File: src/rtl/dmem_ctrl.sv
// dmem_ctrl: data-memory controller between a core load/store port and a synchronous SRAM with WAIT_STATES extra cycles.
// Optional macro DMEM_CTRL_WBUF_EN adds a one-entry posted write buffer (WDRAIN state).
`default_nettype none

module dmem_ctrl #(
   parameter int WAIT_STATES = 2
) (
   input  logic        clk,
   input  logic        reset,
   input  logic [31:0] data_addr,
   input  logic [31:0] data_in,
   input  logic        mem_read,
   input  logic        mem_write,
   output logic [31:0] data_out,
   output logic        stall,
   output logic        err,
   output logic [29:0] sram_addr,
   output logic [31:0] sram_wdata,
   output logic        sram_ce,
   output logic        sram_we,
   input  logic [31:0] sram_rdata
);

   localparam logic [1:0] S_IDLE   = 2'd0;
   localparam logic [1:0] S_ACCESS = 2'd1;
   localparam logic [1:0] S_DONE   = 2'd2;
`ifdef DMEM_CTRL_WBUF_EN
   localparam logic [1:0] S_WDRAIN = 2'd3;
`endif
   localparam logic [3:0] C_WAIT   = 4'(WAIT_STATES);

   logic [1:0] r_state;
   logic [1:0] w_state_nxt;
   logic [3:0] r_cnt;
   logic       w_req;
   logic       w_valid;
   logic       w_post;

   assign w_req   = mem_read | mem_write;
   assign w_valid = (mem_read ^ mem_write) & (data_addr[1:0] == 2'b00);
`ifdef DMEM_CTRL_WBUF_EN
   assign w_post  = w_valid & mem_write;
`else
   assign w_post  = 1'b0;
`endif

   always_ff @(posedge clk or negedge reset) begin
      if (!reset) begin
         r_state <= S_IDLE;
      end else begin
         r_state <= w_state_nxt;
      end
   end

   always_comb begin
      w_state_nxt = r_state;
      case (r_state)
         S_IDLE: begin
            if (w_valid) begin
`ifdef DMEM_CTRL_WBUF_EN
               w_state_nxt = w_post ? S_WDRAIN : S_ACCESS;
`else
               w_state_nxt = S_ACCESS;
`endif
            end
         end
         S_ACCESS: begin
            if (r_cnt == 4'd0) begin
               w_state_nxt = S_DONE;
            end
         end
         S_DONE: begin
            w_state_nxt = S_IDLE;
         end
`ifdef DMEM_CTRL_WBUF_EN
         S_WDRAIN: begin
            if (r_cnt == 4'd0) begin
               w_state_nxt = S_IDLE;
            end
         end
`endif
         default: begin
            w_state_nxt = S_IDLE;
         end
      endcase
   end

   // stall/err are gated by reset so they drop in the same cycle reset asserts.
   always_comb begin
      stall = 1'b0;
      err   = 1'b0;
      if (reset) begin
         case (r_state)
            S_IDLE: begin
               stall = w_valid & ~w_post;
               err   = w_req & ~w_valid;
            end
            S_ACCESS: begin
               stall = 1'b1;
            end
`ifdef DMEM_CTRL_WBUF_EN
            S_WDRAIN: begin
               stall = w_req;
            end
`endif
            default: begin
               stall = 1'b0;
            end
         endcase
      end
   end

   always_ff @(posedge clk or negedge reset) begin
      if (!reset) begin
         r_cnt      <= 4'd0;
         data_out   <= 32'd0;
         sram_addr  <= 30'd0;
         sram_wdata <= 32'd0;
         sram_ce    <= 1'b0;
         sram_we    <= 1'b0;
      end else begin
         case (r_state)
            S_IDLE: begin
               if (w_valid) begin
                  sram_addr  <= data_addr[31:2];
                  sram_wdata <= data_in;
                  sram_we    <= mem_write;
                  sram_ce    <= 1'b1;
                  r_cnt      <= C_WAIT;
               end
            end
            S_ACCESS: begin
               if (r_cnt == 4'd0) begin
                  sram_ce <= 1'b0;
                  sram_we <= 1'b0;
                  if (!sram_we) begin
                     data_out <= sram_rdata;
                  end
               end else begin
                  r_cnt <= r_cnt - 4'd1;
               end
            end
`ifdef DMEM_CTRL_WBUF_EN
            S_WDRAIN: begin
               if (r_cnt == 4'd0) begin
                  sram_ce <= 1'b0;
                  sram_we <= 1'b0;
               end else begin
                  r_cnt <= r_cnt - 4'd1;
               end
            end
`endif
            default: begin
               sram_ce <= 1'b0;
            end
         endcase
      end
   end

endmodule

`default_nettype wire

File: config.mk
export PLATFORM = ihp-sg13g2
export DESIGN_NAME = dmem_ctrl
export DESIGN_NICKNAME = d
export VERILOG_FILES = /design/src/rtl/dmem_ctrl.sv
export SDC_FILE = /design/constraint.sdc
export NUM_CORES = 1
export LEC_CHECK = 0
export BUFFER_PORTS_ARGS = -buffer_cell sg13g2_buf_2
export CAP_MARGIN = 20
export CORE_MARGIN = 20
export CORE_UTILIZATION = 45
export CTS_BUF_LIST = sg13g2_buf_16
export CTS_CLUSTER_DIAMETER = 30
export DETAILED_ROUTE_END_ITERATION = 12
export GPL_TIMING_DRIVEN = 0
export PLACE_DENSITY = 0.78
export SLEW_MARGIN = 20
export SYNTH_ARGS = -nofsm -noshare
export SYNTH_HDL_FRONTEND = slang
export SYNTH_SLANG_ARGS = --single-unit
File: constraint.sdc
create_clock -name clk -period 1.35 [get_ports clk]
set_input_delay 0.0675 -clock clk [delete_from_list [all_inputs] [get_ports clk]]
set_output_delay 0.0675 -clock clk [all_outputs]
set_load 0.01 [all_outputs]
File: ihp-sg13g2_excerpts/config.mk
# From ihp-sg13g2/config.mk (excerpt)
# The design's config.mk overrides what is set with ?=.
export DONT_USE_CELLS += \
sg13g2_lgcp_1 \
sg13g2_sighold \
sg13g2_slgcp_1 \
sg13g2_dfrbp_2
export MIN_ROUTING_LAYER    ?= Metal2
export MAX_ROUTING_LAYER    ?= Metal5
File: ihp-sg13g2_excerpts/tech.lef
# From ihp-sg13g2/lef/sg13g2_tech.lef (excerpt)
LAYER Metal2
  TYPE ROUTING ;
  DIRECTION VERTICAL ;
  PITCH 0.48 ;
  WIDTH 0.20 ;
END Metal2
LAYER Metal3
  TYPE ROUTING ;
  DIRECTION HORIZONTAL ;
  PITCH 0.42 ;
  WIDTH 0.20 ;
END Metal3
LAYER Metal4
  TYPE ROUTING ;
  DIRECTION VERTICAL ;
  PITCH 0.48 ;
  WIDTH 0.20 ;
END Metal4
LAYER Metal5
  TYPE ROUTING ;
  DIRECTION HORIZONTAL ;
  PITCH 0.42 ;
  WIDTH 0.20 ;
END Metal5
# From ihp-sg13g2/lef/sg13g2_stdcell.lef (excerpt)
SITE CoreSite
  CLASS CORE ;
  SIZE 0.48 BY 3.78 ;
END CoreSite
File: ihp-sg13g2_excerpts/setRC.tcl
# From ihp-sg13g2/setRC.tcl (excerpt)
# kohm/um and pF/um, for estimates until the routed wires are extracted.
set_layer_rc -layer Metal2 -resistance 2.53519E-03 -capacitance 1.69121E-04
set_layer_rc -layer Metal3 -resistance 1.54329E-03 -capacitance 1.82832E-04
set_layer_rc -layer Metal4 -resistance 6.31424E-04 -capacitance 1.66454E-04
set_layer_rc -layer Metal5 -resistance 6.84051E-04 -capacitance 8.57431E-05
set_wire_rc -signal -resistance 2.07259E-03 -capacitance 1.73072E-04
set_wire_rc -clock -resistance 2.48603E-03 -capacitance 1.44812E-04
File: ihp-sg13g2_excerpts/cells.lib
/* Parts of the Liberty data used for synthesis and timing (excerpt, values as in the source).
   Cells: for some kinds of gate, the type with the most total area after synthesis of run 1. It
   also covers part of the worst setup path after synthesis of run 1. Delay tables are given for
   some arcs of that path. Other cells, attributes and tables are omitted. */
/* ihp-sg13g2/lib/sg13g2_stdcell_typ_1p20V_25C.lib */
library (sg13g2_stdcell_typ_1p20V_25C) {
  delay_model : table_lookup;
  capacitive_load_unit (1,pf);
  leakage_power_unit : "1pW";
  time_unit : "1ns";
  voltage_unit : "1V";
  input_threshold_pct_fall : 50;
  input_threshold_pct_rise : 50;
  nom_temperature : 25;
  nom_voltage : 1.2;
  output_threshold_pct_fall : 50;
  output_threshold_pct_rise : 50;
  slew_lower_threshold_pct_fall : 20;
  slew_lower_threshold_pct_rise : 20;
  slew_upper_threshold_pct_fall : 80;
  slew_upper_threshold_pct_rise : 80;
  operating_conditions (sg13g2_stdcell_typ_1p20V_25C) {
    process : 1;
    temperature : 25;
    voltage : 1.2;
  }
  lu_table_template (TIMING_DELAY_7x7ds1) {
    variable_1 : input_net_transition;
    variable_2 : total_output_net_capacitance;
  }
  cell (sg13g2_a21oi_1) {
    area : 9.072;
    cell_leakage_power : 114.477;
    pin (Y) {
      direction : "output";
      function : "!((A1*A2)+B1)";
      max_capacitance : 0.3;
    }
    pin (A1) {
      direction : "input";
      capacitance : 0.00301392;
    }
    pin (A2) {
      direction : "input";
      capacitance : 0.00304949;
    }
    pin (B1) {
      direction : "input";
      capacitance : 0.00287829;
    }
  }
  cell (sg13g2_buf_8) {
    area : 23.5872;
    cell_leakage_power : 692.69;
    pin (X) {
      direction : "output";
      function : "A";
      max_capacitance : 2.4;
      timing () {
        related_pin : "A";
        timing_sense : positive_unate;
        timing_type : combinational;
        cell_rise (TIMING_DELAY_7x7ds1) {
          index_1 ("0.0186, 0.0966, 0.174, 0.3294, 0.6408, 1.263, 2.5074");
          index_2 ("0.001, 0.1872, 0.312, 0.5184, 0.864, 1.44, 2.4");
          values ( \
            "0.0558704, 0.128711, 0.172578, 0.244419, 0.365035, 0.565099, 0.898737", \
            "0.0936785, 0.167695, 0.211413, 0.283443, 0.403843, 0.604508, 0.938082", \
            "0.118276, 0.194256, 0.23788, 0.309986, 0.430223, 0.630608, 0.964049", \
            "0.153844, 0.234287, 0.277558, 0.348997, 0.468887, 0.668695, 1.00243", \
            "0.202884, 0.292883, 0.335451, 0.406911, 0.526009, 0.725633, 1.05896", \
            "0.269509, 0.377137, 0.419155, 0.489546, 0.608051, 0.806617, 1.13888", \
            "0.359444, 0.487487, 0.536873, 0.606497, 0.725066, 0.923544, 1.25452" \
          );
        }
      }
    }
    pin (A) {
      direction : "input";
      capacitance : 0.00856578;
    }
  }
  cell (sg13g2_dfrbpq_1) {
    area : 48.9888;
    cell_leakage_power : 510.516;
    pin (Q) {
      direction : "output";
      function : "IQ";
      max_capacitance : 0.3;
      timing () {
        related_pin : "CLK";
        timing_sense : non_unate;
        timing_type : rising_edge;
        cell_fall (TIMING_DELAY_7x7ds1) {
          index_1 ("0.0186, 0.0966, 0.174, 0.3294, 0.6408, 1.263, 2.5074");
          index_2 ("0.001, 0.0234, 0.039, 0.0648, 0.108, 0.18, 0.3");
          values ( \
            "0.154285, 0.209118, 0.243731, 0.300859, 0.396453, 0.555453, 0.820278", \
            "0.191894, 0.246853, 0.281603, 0.338701, 0.434144, 0.593605, 0.857955", \
            "0.217177, 0.272107, 0.306819, 0.363899, 0.459339, 0.618299, 0.883161", \
            "0.253708, 0.308658, 0.343414, 0.400468, 0.495945, 0.654813, 0.919667", \
            "0.304544, 0.359502, 0.394272, 0.451322, 0.546755, 0.705678, 0.97054", \
            "0.373717, 0.428682, 0.463415, 0.520528, 0.615938, 0.774976, 1.03977", \
            "0.460282, 0.51517, 0.549932, 0.607023, 0.702482, 0.861511, 1.12629" \
          );
        }
      }
    }
    pin (CLK) {
      direction : "input";
      capacitance : 0.00276968;
    }
    pin (D) {
      direction : "input";
      capacitance : 0.00141962;
    }
    pin (RESET_B) {
      direction : "input";
      capacitance : 0.00508666;
    }
    ff (IQ,IQN) {
      clear : "RESET_B'";
      clocked_on : "CLK";
      next_state : "D";
    }
  }
  cell (sg13g2_mux2_1) {
    area : 18.144;
    cell_leakage_power : 246.339;
    pin (X) {
      direction : "output";
      function : "(!S*A0)+(S*A1)";
      max_capacitance : 0.3;
    }
    pin (A0) {
      direction : "input";
      capacitance : 0.00278055;
    }
    pin (A1) {
      direction : "input";
      capacitance : 0.00288461;
    }
    pin (S) {
      direction : "input";
      capacitance : 0.00505031;
    }
  }
  cell (sg13g2_nor4_2) {
    area : 21.7728;
    cell_leakage_power : 199.535;
    pin (Y) {
      direction : "output";
      function : "!(A+B+C+D)";
      max_capacitance : 0.6;
    }
    pin (A) {
      direction : "input";
      capacitance : 0.00575888;
    }
    pin (B) {
      direction : "input";
      capacitance : 0.00571716;
    }
    pin (C) {
      direction : "input";
      capacitance : 0.00567206;
    }
    pin (D) {
      direction : "input";
      capacitance : 0.00553397;
    }
  }
}
== Yosys cells after proc, flatten, opt, wreduce, memory -nomap -nowiden ==
Cells that the tools add are included.
W data, S select, Z words.

* Add/subtract/negate cells: 1
* Equal/unequal tests: 4
* Mux-type cells: 15
* Bitwise gates (word level): 6
* Reduce and logical (&&, ||, !) cells: 9

{| class="wikitable"
|+ Operator list
! operator !! number
|-
| $reduce_and A3 Y1 || 3
|-
| $mux W4 || 2
|-
| $pmux W4 S2 || 1
|-
| $mux W1 || 6
|-
| $ne A2 B2 Y1 const B || 3
|-
| $pmux W1 S2 || 3
|-
| $logic_not A2 Y1 || 2
|-
| $logic_not A4 Y1 || 1
|-
| $mux W2 || 2
|-
| $pmux W2 S2 || 1
|-
| $reduce_and A2 Y1 || 2
|-
| $sub A4 B1 Y4 const B || 1
|-
| $and A1 B1 Y1 || 2
|-
| $eq A2 B1 Y1 const B || 1
|-
| $not A1 Y1 || 2
|-
| $reduce_bool A2 Y1 || 1
|-
| $or A1 B1 Y1 || 1
|-
| $xor A1 B1 Y1 || 1
|}

* Bits in registers: 102
* Bits of input ports: 100
* Output and inout bits: 98

== Longest topological paths before layout ==
Gate-level depths: netlist of run 1.

* Word-level depth: 6
* Mapped depth: 5

== Least setup slack after synthesis of run 1 ==
Ideal clock, no wire load.

* Path type: register to register
* Start point: register r_cnt[0]
* End point: register data_out[10]
* Data arrival time: 0.880 ns
* Setup slack: 0.348 ns
* Cell stages (with the launch flop): 6
* Buffers on the path: 2
* Clock period less this slack: 1.002 ns
* Cells stage by stage: dfrbpq_1 > nor4_2 > and3_1 > buf_8 > buf_8 > mux2_1

* Longest elaborated chain between the ends: 2

{| class="wikitable"
|+ Ends and longest elaborated chain
! element !! line !! source
|-
| from (decl) || 34 || <nowiki>logic [3:0] r_cnt;</nowiki>
|-
| from (signal assigned) || 140 || <nowiki>r_cnt <= r_cnt - 4'd1;</nowiki>
|-
| $logic_not A4 Y1 || 133 || <nowiki>if (r_cnt == 4'd0) begin</nowiki>
|-
| $reduce_and A3 Y1 (no source line) || -- ||
|-
| to (signal assigned) || 137 || <nowiki>data_out <= sram_rdata;</nowiki>
|-
| to (decl) || 14 || <nowiki>output logic [31:0] data_out,</nowiki>
|}

No other way between the ends.
A chain may end at the register's enable or synchronous reset.

== Final worst setup path of run 1 ==
* Start point: register r_cnt[1]
* End point: register data_out[18]

The elaborated chain is that of the path after synthesis.

== Cells and area after synthesis of run 1, for the excerpt's cell types ==
{| class="wikitable"
|+ Cells by type
! cell type !! number !! area of all instances (um2)
|-
| dfrbpq_1 || 101 || 4947.9
|-
| mux2_1 || 97 || 1760.0
|-
| buf_8 || 4 || 94.3
|-
| a21oi_1 || 5 || 45.4
|-
| nor4_2 || 2 || 43.5
|-
| types not in the excerpt (18) || 33 || 341.1
|-
| total || 242 || 7232.2
|}

== Cell delays on the worst setup path before layout of run 1 ==
Ideal clock, no wire load.

* Path type: register to register
* Launch clock arrival: 0.0000 ns

{| class="wikitable"
|+ Arcs
! cell type !! arc !! transitions !! slew at the input (ns) !! output load (pF) !! cell delay (ns) !! arrival at the output (ns)
|-
| dfrbpq_1 || CLK->Q || rise->fall || 0.0000 || 0.0204 || 0.1926 || 0.1926
|-
| nor4_2 || A->Y || fall->rise || 0.0700 || 0.0118 || 0.1928 || 0.3855
|-
| and3_1 || C->X || rise->rise || 0.1626 || 0.0087 || 0.1763 || 0.5618
|-
| buf_8 || A->X || rise->rise || 0.0554 || 0.0363 || 0.0876 || 0.6494
|-
| buf_8 || A->X || rise->rise || 0.0330 || 0.0510 || 0.0824 || 0.7318
|-
| mux2_1 || S->X || rise->fall || 0.0391 || 0.0014 || 0.1486 || 0.8805
|}

* Data arrival time: 0.8805 ns
* Required time: 1.2282 ns
* Setup slack: 0.3477 ns

==> results by group, run 1 <==
Run status
  • Status: finished with violations
  • Failing checks: max-fanout violations

STA
  • Top achievable clock speed: 0.789 GHz
  • Worst Max-Slew Pin Slew: 0.236 ns
  • Hold slack: 0.0461 ns
  • Worst clock skew: 0.00450 ns
  • RSZ-0062 raised after global routing: no
  • Max-fanout violation count: 1
  • Final period util: 93.8%
  • Slew headroom: 90.6%
  • Minimum clock period: 1.27 ns
  • Final Hold Viols: 0
  • Setup-failing EPs final: 0
  • Final slew viol count: 0

Critical path
  • Worst EP required: 1.44 ns
  • WP depth: 6
  • Critical path class: reg2reg
  • Reg2reg path depth: 6
  • Delay-heaviest family, CP: simple AND/OR/NAND/NOR gates
  • Worst setup SP type: flop
  • Critical path peak fanout: 8
  • Most frequent cell on the critical path: buf_8
  • Buf/Inv on CP: 3
  • CP cell instances: nor4_2 -> and3_1 -> buf_8 -> buf_8 -> buf_2 -> mux2_1
  • R2R Path Start: r_cnt[1]
  • CP max stage delay: 0.22 ns
  • CP max stage cell: dfrbpq_1
  • R2r setup slk: 0.08 ns
  • CP endpoint kind: flop
  • Critical Path AT: 1.36 ns
  • Reg2Reg Capture Point: data_out[18]

Clock network
  • Maximum root-to-sink buffer count: 2
  • Clock root cell: buf_16
  • Clock Pin Slew Worst Setup and Hold Paths: 0.03 ns
  • H-tree depth: 4
  • Skew-Pair Late Insertion Delay: 0.21 ns
  • CTS buffer count: 17
  • Sink Count: 101
  • CTS tree: done

Placement
  • IO Port Bufs: 197
  • Cell total after placement: 466
  • Final Wtd Congestion: 0.630
  • Placed inst area: 0.00922 mm²
  • Final HPWL DP: 13900 µm

Finish
  • Fillcell total: 686
  • Layout area overhead: 39.6%
  • Share of layout cells above drive strength 1: 47.7%
  • Filler-free cell count of the finished design: 497
  • Ant. Diodes: 0
  • Final nets: 588
  • Finished Cell Area: 0.0101 mm²

Logic synthesis
  • Most frequent cell after synthesis: dfrbpq_1
  • Synth warnings: 1
  • Post-synth cell types: 23
  • Syn Nets: 342
  • Cell count after synthesis: 242
  • Mapped Area: 0.00723 mm²
  • Sequential share of the synthesized area: 68.4%
  • Top cells by area, synth: dfrbpq_1, mux2_1, buf_8, buf_4, a21oi_1
  • Area leader, netlist: dfrbpq_1
  • Post-synth top cells: dfrbpq_1, mux2_1, a21oi_1, buf_4, buf_8
  • Ys flop type: dfrbpq_1
  • Mean Syn Cell Area: 29.9 µm²
  • Register bit count reported by yosys: 101
  • Post-synth top area share: 68.4%

Floorplanning
  • Die X: 167 µm
  • Die Area: 0.0278 mm²
  • Total core area: 0.0153 mm²
  • Number of cell rows: 32
  • Initial Utilization: 47.4%
  • Tap cells: 0
  • I/O pin count: 198
  • Die Span Y: 167 µm

Power and ir drop
  • Net Sw Frac: 21.5%
  • Pint: 9660 µW
  • Psw: 2650 µW
  • Portion of total power attributed to sequential cells: 53.1%
  • Leakage power: 0.417 µW
  • Combinational power share: 24.7%
  • Pwr/cell area: 1220 mW/mm²
  • Clock share of power: 22.2%
  • Max IR drop VDD: 28.1 mV

Global route
  • GRT overflow: 0
  • Total Routing Usage GR: 8.18%
  • First-pass GRT wire length: 25000 µm
  • Vias in the first global route: 3081
  • Initial antenna violation count: 0
  • Largest net degree at the start of global routing: 17

Drt
  • Vias per cell: 5.61
  • Vias: 2787
  • Drt pass-1 iters: 4
  • Final wirelength: 16900 µm
  • # DRC: 0
  • WL/cell: 34.0 µm
  • Iteration-0 DRC Markers: 94
  • Antenna violation net count after detailed routing: 0

Hold path
  • Hold-critical path depth: 2
  • Endpoint, Worst Hold: data_out[5]
  • Hold_sp: sram_rdata[5]
  • Type of the tightest min-delay check: in2reg

Run
  • Total of max-cap violations: 0
-- cells by family (layout without fill, tap and decap cells) --
kind of cell	count (synthesis)	count (layout)	synth area share, %
compound gates	9	9	1.20
xor+xnor	2	2	0.401
buf+inv	13	268	2.71
flops	101	101	68.4
mux	97	97	24.3
simple gates	20	20	2.94
-- per-stage QoR --
step                total power, µW  setup WS (ns)  util [%]  setup TNS, ns
finish                        12300         0.0833      66.1              0
global route                  12800        0.00715      66.1              0
CTS                           12400         0.0135      65.9              0
detailed placement             9630         -0.130      60.3          -3.36
global placement               9500         -0.197      59.1         -15.28
floorplan                      7970          0.348         -              0
-- worst max path at each step --
stage | endpoint | slack [ns] | from
after floorplan | data_out[10] | 0.35 | r_cnt[0]
after global placement | err | -0.20 | reset
after detailed placement | sram_addr[11] | -0.13 | sram_ce
after CTS | sram_addr[11] | 0.01 | sram_ce
after global routing | sram_wdata[21] | 0.007 | sram_ce
final | data_out[18] | 0.08 | r_cnt[1]
-- metal layers --
metal	vias to the layer above	track usage, %	routed length, µm
Metal1	1450	-	-
Metal2	1318	20.7	9220
Metal3	19	12.9	7570
Metal4	0	0	113
Metal5	-	0	0
-- cells in the final DEF, fill, tap and decap left out, types with 4 or more instances in the layout --
| master | instances |
|---|---|
| buf_2 | 205 |
| dfrbpq_1 | 101 |
| mux2_1 | 97 |
| buf_1 | 22 |
| buf_16 | 17 |
| inv_1 | 13 |
| buf_4 | 7 |
| a21oi_1 | 5 |
| buf_8 | 4 |
-- power by group through the flow --
| stage | Combinational (µW) | Sequential [µW] | Clock, µW |
|---|---|---|---|
| 6_report | 3050 | 6540 | 2730 |
| 5_1_grt | 3280 | 6660 | 2870 |
| 4_1_cts | 3100 | 6560 | 2750 |
| 3_5_place_dp | 3070 | 6560 | 0 |
| 3_3_place_gp | 2980 | 6530 | 0 |
| 2_1_floorplan | 1200 | 6770 | 0 |
-- what timing repair did --
| action | 4_1_cts | 5_1_grt |
|---|---|---|
| setup buffers | 0 | 3 |
| resized for setup | 8 | 2 |
| endpoints found under the setup margin | 50 | 31 |
| endpoints found under the hold margin | 0 | 0 |
| pin swaps | 0 | 2 |
| hold buffers | 0 | 0 |
| gates cloned | 0 | 0 |
-- layout make-up --
class	instances	area [µm²]	area share, %
sequential	101	4950	49.0
multi-input combinational	128	2090	20.7
timing repair buffer	227	2030	20.1
clock buffer	17	771	7.64
buffer	11	185	1.83
clock inverter	11	59.9	0.593
inverter	2	10.9	0.108
-- state kept, by name (all words and copies together), names as in the netlist --
signal	count
data_out	32
sram_wdata	32
sram_addr	30
r_cnt	4
r_state	1
sram_ce	1
sram_we	1
(Power assumes the default switching activity.)
==> run 2: changes to the inputs <==
- CORE_UTILIZATION: 45 -> 48
- PLACE_DENSITY: 0.78 -> 0.82
- RECOVER_POWER: default -> 50
- SETUP_SLACK_MARGIN: default -> 0.4
==> results by group, run 2 (synthesis results as in run 1) <==
Run status
  • Status: finished with violations (unchanged)
  • Failing checks: max-fanout violations (unchanged)

Drt
  • Vias per cell: 5.57 (was 5.61)
  • Top sig layer: Metal4 (unchanged)
  • Iteration-0 DRC Markers: 119 (was 94)
  • Antenna violation net count after detailed routing: 0 (unchanged)
  • WL/cell: 34.2 µm (was 34.0 µm)
  • Routed length on Metal4: 186 µm (was 113 µm)
  • # DRC: 0 (unchanged)
  • Final wirelength: 17900 µm (was 16900 µm)
  • Metal3 WL: 7420 µm (was 7570 µm)
  • Wl on Metal2: 10300 µm (was 9220 µm)
  • Drt pass-1 iters: 4 (unchanged)
  • Vias: 2911 (was 2787)

Critical path
  • Buf/Inv on CP: 4 (was 3)
  • Critical path class: reg2reg (unchanged)
  • CP max stage delay: 0.20 ns (was 0.22 ns)
  • Most frequent cell on the critical path: buf_16 (was buf_8)
  • CP endpoint kind: flop (unchanged)
  • CP max stage cell: dfrbpq_2 (was dfrbpq_1)
  • Worst setup SP type: flop (unchanged)
  • Worst EP required: 1.44 ns (about the same)
  • Critical path peak fanout: 8 (unchanged)
  • Delay-heaviest family, CP: buffers and inverters (was simple AND/OR/NAND/NOR gates)
  • CP cell instances: nor4_2 -> nand2_2 -> buf_8 -> buf_16 -> buf_16 -> buf_16 -> mux2_1 (was nor4_2 -> and3_1 -> buf_8 -> buf_8 -> buf_2 -> mux2_1)
  • Critical Path AT: 1.18 ns (was 1.36 ns)

Global route
  • Vias in the first global route: 3229 (was 3081)
  • Total Routing Usage GR: 8.99% (was 8.18%)
  • GRT overflow: 0 (unchanged)
  • Initial antenna violation count: 0 (unchanged)
  • First-pass GRT wire length: 25600 µm (was 25000 µm)
  • Largest net degree at the start of global routing: 17 (unchanged)

STA
  • Worst clock skew: 0.00433 ns (was 0.00450 ns)
  • Minimum clock period: 1.09 ns (was 1.27 ns)
  • Max-fanout violation count: 1 (unchanged)
  • Worst Max-Slew Pin Slew: 0.239 ns (was 0.236 ns)
  • Hold slack: 0.0448 ns (was 0.0461 ns)
  • Slew headroom: 90.5% (was 90.6%)
  • Final period util: 80.6% (was 93.8%)
  • Top achievable clock speed: 0.919 GHz (was 0.789 GHz)
  • RSZ-0062 raised after global routing: yes (was no)
  • Worst setup margin: 0.262 ns (was 0.0833 ns)
  • Final slew viol count: 0 (unchanged)
  • Setup-failing EPs final: 0 (unchanged)
  • Final Hold Viols: 0 (unchanged)

Run
  • Total of max-cap violations: 0 (unchanged)

Placement
  • Place WS: -0.107 ns (was -0.130 ns)
  • Final HPWL DP: 13900 µm (about the same)
  • IO Port Bufs: 197 (unchanged)
  • Final Wtd Congestion: 0.578 (was 0.630)
  • Placed inst area: 0.00923 mm² (was 0.00922 mm²)

Finish
  • Finished Cell Area: 0.0108 mm² (was 0.0101 mm²)
  • Final nets: 611 (was 588)
  • Commonest cells after routing, fill and taps aside: buf_1, buf_2, mux2_1, dfrbpq_1, buf_16 (was buf_2, dfrbpq_1, mux2_1, buf_1, buf_16)
  • Area of the multi-input gates: 0.00209 mm² (unchanged)
  • Biggest regs: data_out (32), sram_wdata (32), sram_addr (30) (unchanged)
  • Reg area: 0.00496 mm² (was 0.00495 mm²)
  • Share of layout cells above drive strength 1: 31.4% (was 47.7%)
  • Ant. Diodes: 0 (unchanged)
  • Most common cell after layout, fill and taps aside: buf_1 (was buf_2)
  • Fillcell total: 564 (was 686)
  • Layout area overhead: 49.1% (was 39.6%)

Hold path
  • Type of the tightest min-delay check: in2reg (unchanged)

Floorplanning
  • Die Span Y: 163 µm (was 167 µm)
  • Number of cell rows: 31 (was 32)
  • Tap cells: 0 (unchanged)
  • Total core area: 0.0143 mm² (was 0.0153 mm²)
  • Initial Utilization: 50.4% (was 47.4%)
  • I/O pin count: 198 (unchanged)
  • Die X: 163 µm (was 167 µm)
  • Die Area: 0.0265 mm² (was 0.0278 mm²)

Clock network
  • Maximum root-to-sink buffer count: 2 (unchanged)
  • Clock root cell: buf_16 (unchanged)
  • Hold_buf cts: 0 (unchanged)
  • CTS buffer count: 17 (unchanged)
  • Skew-Pair Late Insertion Delay: 0.21 ns (about the same)
  • CTS tree: done (unchanged)
  • H-tree depth: 4 (unchanged)
  • Clock Pin Slew Worst Setup and Hold Paths: 0.03 ns (about the same)
  • Sink Count: 101 (unchanged)

Power and ir drop
  • Max IR drop VDD: 27.0 mV (was 28.1 mV)
  • Pwr/cell area: 1160 mW/mm² (was 1220 mW/mm²)
  • Leakage power: 0.334 µW (was 0.417 µW)
==> run 2: per-stage QoR <==
| step | power (µW) | utilization, % | TNS [ns] | instances |
|---|---|---|---|---|
| finish | 12500 | 75.2 | 0 | 523 |
| global route | 13000 | 75.2 | 0 | 523 |
| CTS | 12700 | 74.7 | 0 | 515 |
| detailed placement | 9630 | 64.3 | -2.94 | 467 |
| global placement | 9500 | 62.9 | -14.70 | 439 |
| floorplan | 7970 | - | 0 | 242 |
==> run 2: cell type report <==
cell class | count | share of cell area, %
buffer | 11 | 3.55
clock buffer | 17 | 7.15
clock inverter | 14 | 0.707
inverter | 2 | 0.101
multi-input combinational | 128 | 19.4
sequential | 101 | 46.0
timing repair buffer | 250 | 23.2
==> run 2: report_power, final <==
part | total [µW] | internal [µW] | switching, µW
Clock | 2750 | 1850 | 896
Sequential | 6550 | 6050 | 496
Combinational | 3210 | 1840 | 1370
==> run 2: repair_timing <==
| item | 4_1_cts | 5_1_grt |
|---|---|---|
| pin swaps | 4 | 3 |
| endpoints found under the setup margin | 94 | 100 |
| setup buffers | 17 | 8 |
| gates cloned | 0 | 0 |
| resized for setup | 57 | 18 |
==> run 2: path summary, 6_finish.rpt <==
check	depth (start not counted)	to	slack [ns]	startpoint
min in group asynchronous	2	sram_wdata[13]	0.24	reset
setup reg to reg	7	sram_addr[19]	0.26	sram_ce
hold reg to reg	1	sram_wdata[25]	0.31	sram_wdata[25]
max in group asynchronous	5	sram_addr[9]	0.57	reset
hold / removal	2	data_out[9]	0.04	sram_rdata[9]
setup / recovery	7	sram_addr[19]	0.26	sram_ce
==> run 2: layer usage <==
| layer | vias to the layer above | GRT usage, % |
|---|---|---|
| Metal1 | 1500 | - |
| Metal2 | 1390 | 23.8 |
| Metal3 | 21 | 13.2 |
| Metal4 | 0 | 0.243 |
| Metal5 | - | 0 |
==> run 3: changes to the inputs <==
- clock period: 1.35 -> 1.1 ns (I/O delays scaled with it)
==> results by group, run 3 (synthesis results as in run 1) <==
Power and ir drop
  • Net Sw Frac: 22.0% (was 22.1%)
  • Pint: 11900 µW (was 9740 µW)
  • Psw: 3370 µW (was 2770 µW)
  • Leakage power: 0.331 µW (was 0.334 µW)
  • Max IR drop VDD: 17.7 mV (was 27.0 mV)
  • Clock share of power: 22.1% (was 22.0%)
  • Overall Power: 15300 µW (was 12500 µW)
  • Portion of total power attributed to sequential cells: 52.4% (about the same)
  • Pwr/cell area: 1420 mW/mm² (was 1160 mW/mm²)
  • Combinational power share: 25.6% (was 25.7%)

Finish
  • Ant. Diodes: 0 (unchanged)
  • Layout area overhead: 48.8% (was 49.1%)
  • Fillcell total: 587 (was 564)
  • Most common cell after layout, fill and taps aside: buf_2 (was buf_1)
  • Biggest regs: data_out (32), sram_wdata (32), sram_addr (30) (unchanged)
  • Share of layout cells above drive strength 1: 35.7% (was 31.4%)
  • Commonest cells after routing, fill and taps aside: buf_2, buf_1, mux2_1, dfrbpq_1, buf_16 (was buf_1, buf_2, mux2_1, dfrbpq_1, buf_16)
  • Finished Cell Area: 0.0108 mm² (about the same)
  • Final nets: 605 (was 611)

Global route
  • GRT overflow: 0 (unchanged)
  • GR Layer Usage Metal4: 0% (was 0.243%)
  • Vias in the first global route: 3158 (was 3229)
  • Largest net degree at the start of global routing: 17 (unchanged)
  • GRT busiest layer: Metal2 (unchanged)
  • Total Routing Usage GR: 9.09% (was 8.99%)
  • First-pass GRT wire length: 25700 µm (was 25600 µm)
  • Initial antenna violation count: 0 (unchanged)
  • Routing usage on Metal2: 25.4% (was 23.8%)
  • Metal3 GRT Util: 12.6% (was 13.2%)

Placement
  • IO Port Bufs: 197 (unchanged)
  • Final HPWL DP: 13900 µm (about the same)
  • Final Wtd Congestion: 0.571 (was 0.578)
  • Placed inst area: 0.00937 mm² (was 0.00923 mm²)

Hold path
  • Type of the tightest min-delay check: in2reg (unchanged)

Drt
  • Drt pass-1 iters: 4 (unchanged)
  • WL/cell: 34.6 µm (was 34.2 µm)
  • Antenna violation net count after detailed routing: 0 (unchanged)
  • Final wirelength: 17900 µm (about the same)
  • Vias: 2860 (was 2911)
  • Iteration-0 DRC Markers: 105 (was 119)
  • # DRC: 0 (unchanged)
  • Vias per cell: 5.52 (was 5.57)

Clock network
  • H-tree depth: 4 (unchanged)
  • Clock Pin Slew Worst Setup and Hold Paths: 0.03 ns (about the same)
  • CTS tree: done (unchanged)
  • CTS buffer count: 17 (unchanged)
  • Hold_buf cts: 0 (unchanged)
  • Maximum root-to-sink buffer count: 2 (unchanged)
  • Skew-Pair Late Insertion Delay: 0.21 ns (about the same)
  • Clock root cell: buf_16 (unchanged)
  • Sink Count: 101 (unchanged)

Critical path
  • Worst setup SP type: flop (unchanged)
  • Most frequent cell on the critical path: buf_16 (unchanged)
  • Worst EP required: 1.19 ns (was 1.44 ns)
  • Critical path peak fanout: 8 (unchanged)
  • Critical Path AT: 1.17 ns (was 1.18 ns)
  • CP max stage cell: dfrbpq_2 (unchanged)
  • Critical path class: reg2reg (unchanged)
  • Delay-heaviest family, CP: buffers and inverters (unchanged)
  • CP max stage delay: 0.19 ns (was 0.20 ns)
  • CP endpoint kind: flop (unchanged)
  • CP cell instances: nor4_2 -> nand2_2 -> buf_8 -> buf_16 -> buf_16 -> buf_16 -> mux2_1 (unchanged)
  • Buf/Inv on CP: 4 (unchanged)

Floorplanning
  • I/O pin count: 198 (unchanged)
  • Number of cell rows: 31 (unchanged)
  • Die Span Y: 163 µm (unchanged)
  • Tap cells: 0 (unchanged)
  • Die Area: 0.0265 mm² (unchanged)
  • Total core area: 0.0143 mm² (unchanged)
  • Die X: 163 µm (unchanged)
  • Initial Utilization: 50.4% (unchanged)

STA
  • Worst Max-Slew Pin Slew: 0.246 ns (was 0.239 ns)
  • Final Hold Viols: 0 (unchanged)
  • RSZ-0062 raised after global routing: yes (unchanged)
  • Max-fanout violation count: 1 (unchanged)
  • Worst clock skew: 0.00322 ns (was 0.00433 ns)
  • Setup-failing EPs final: 0 (unchanged)
  • Slew headroom: 90.2% (was 90.5%)
  • Final period util: 97.9% (was 80.6%)
  • Top achievable clock speed: 0.928 GHz (was 0.919 GHz)
  • Final slew viol count: 0 (unchanged)
  • Minimum clock period: 1.08 ns (was 1.09 ns)

Run
  • Total of max-cap violations: 0 (unchanged)

Run status
  • Status: finished with violations (unchanged)
  • Failing checks: max-fanout violations (unchanged)
## run 3: cell types whose count changed in the layout (fill, tap and decap cells not counted), sizes merged
cell	delta
buf	-6
inv	+1
## run 3: path summary, 6_finish.rpt
| check | cells after the start | slack (ns) | start | endpoint |
|---|---|---|---|---|
| hold reg to reg | 1 | 0.31 | sram_wdata[19] | sram_wdata[19] |
| min in group asynchronous | 2 | 0.19 | reset | sram_we |
| max in group asynchronous | 5 | 0.25 | reset | sram_wdata[31] |
| setup reg to reg | 7 | 0.02 | sram_ce | sram_addr[1] |
| hold / removal | 2 | 0.03 | data_addr[28] | sram_addr[26] |
| setup / recovery | 7 | 0.02 | sram_ce | sram_addr[1] |
## run 3: timing repair
| action | CTS | global route |
|---|---|---|
| setup buffers | 16 | 5 |
| pin swaps | 7 | 2 |
| resized for setup | 57 | 22 |
| setup endpoints to repair | 156 | 138 |
## run 3: layer usage
| metal | share of wire [%] | up-vias | routed length (µm) |
|---|---|---|---|
| Metal5 | 0 | - | 0 |
| Metal4 | 1.3 | 0 | 230 |
| Metal3 | 39 | 28 | 6970 |
| Metal2 | 60 | 1352 | 10700 |
| Metal1 | - | 1480 | - |
## run 3: through the flow
step	setup TNS, ns	setup slack [ns]	hold slack [ns]	instances	utilization [%]
global placement	-40.14	-0.453	0.244	439	64.0
floorplan	0	0.129	0.152	242	-
CTS	0	0.0399	0.0118	513	74.9
global route	-0.137	-0.0171	0.0122	518	75.1
detailed placement	-28.28	-0.560	0.245	465	65.3
finish	0	0.0228	0.0312	518	75.1
## run 3: power groups by stage
stage               clock network (µW)  logic [µW]  registers (µW)
finish                            3380        3910            8020
global placement                     0        3700            8010
floorplan                            0        1540            8320
global route                      3550        4220            8170
detailed placement                   0        3820            8080
CTS                               3420        4150            8060
## run 3: cell type report
| type | count | area [µm²] | area share [%] |
|---|---|---|---|
| timing repair buffer | 244 | 2490 | 23.2 |
| buffer | 11 | 337 | 3.14 |
| sequential | 101 | 4960 | 46.1 |
| multi-input combinational | 128 | 2110 | 19.6 |
| clock buffer | 17 | 771 | 7.16 |
| inverter | 2 | 10.9 | 0.101 |
| clock inverter | 15 | 81.6 | 0.758 |
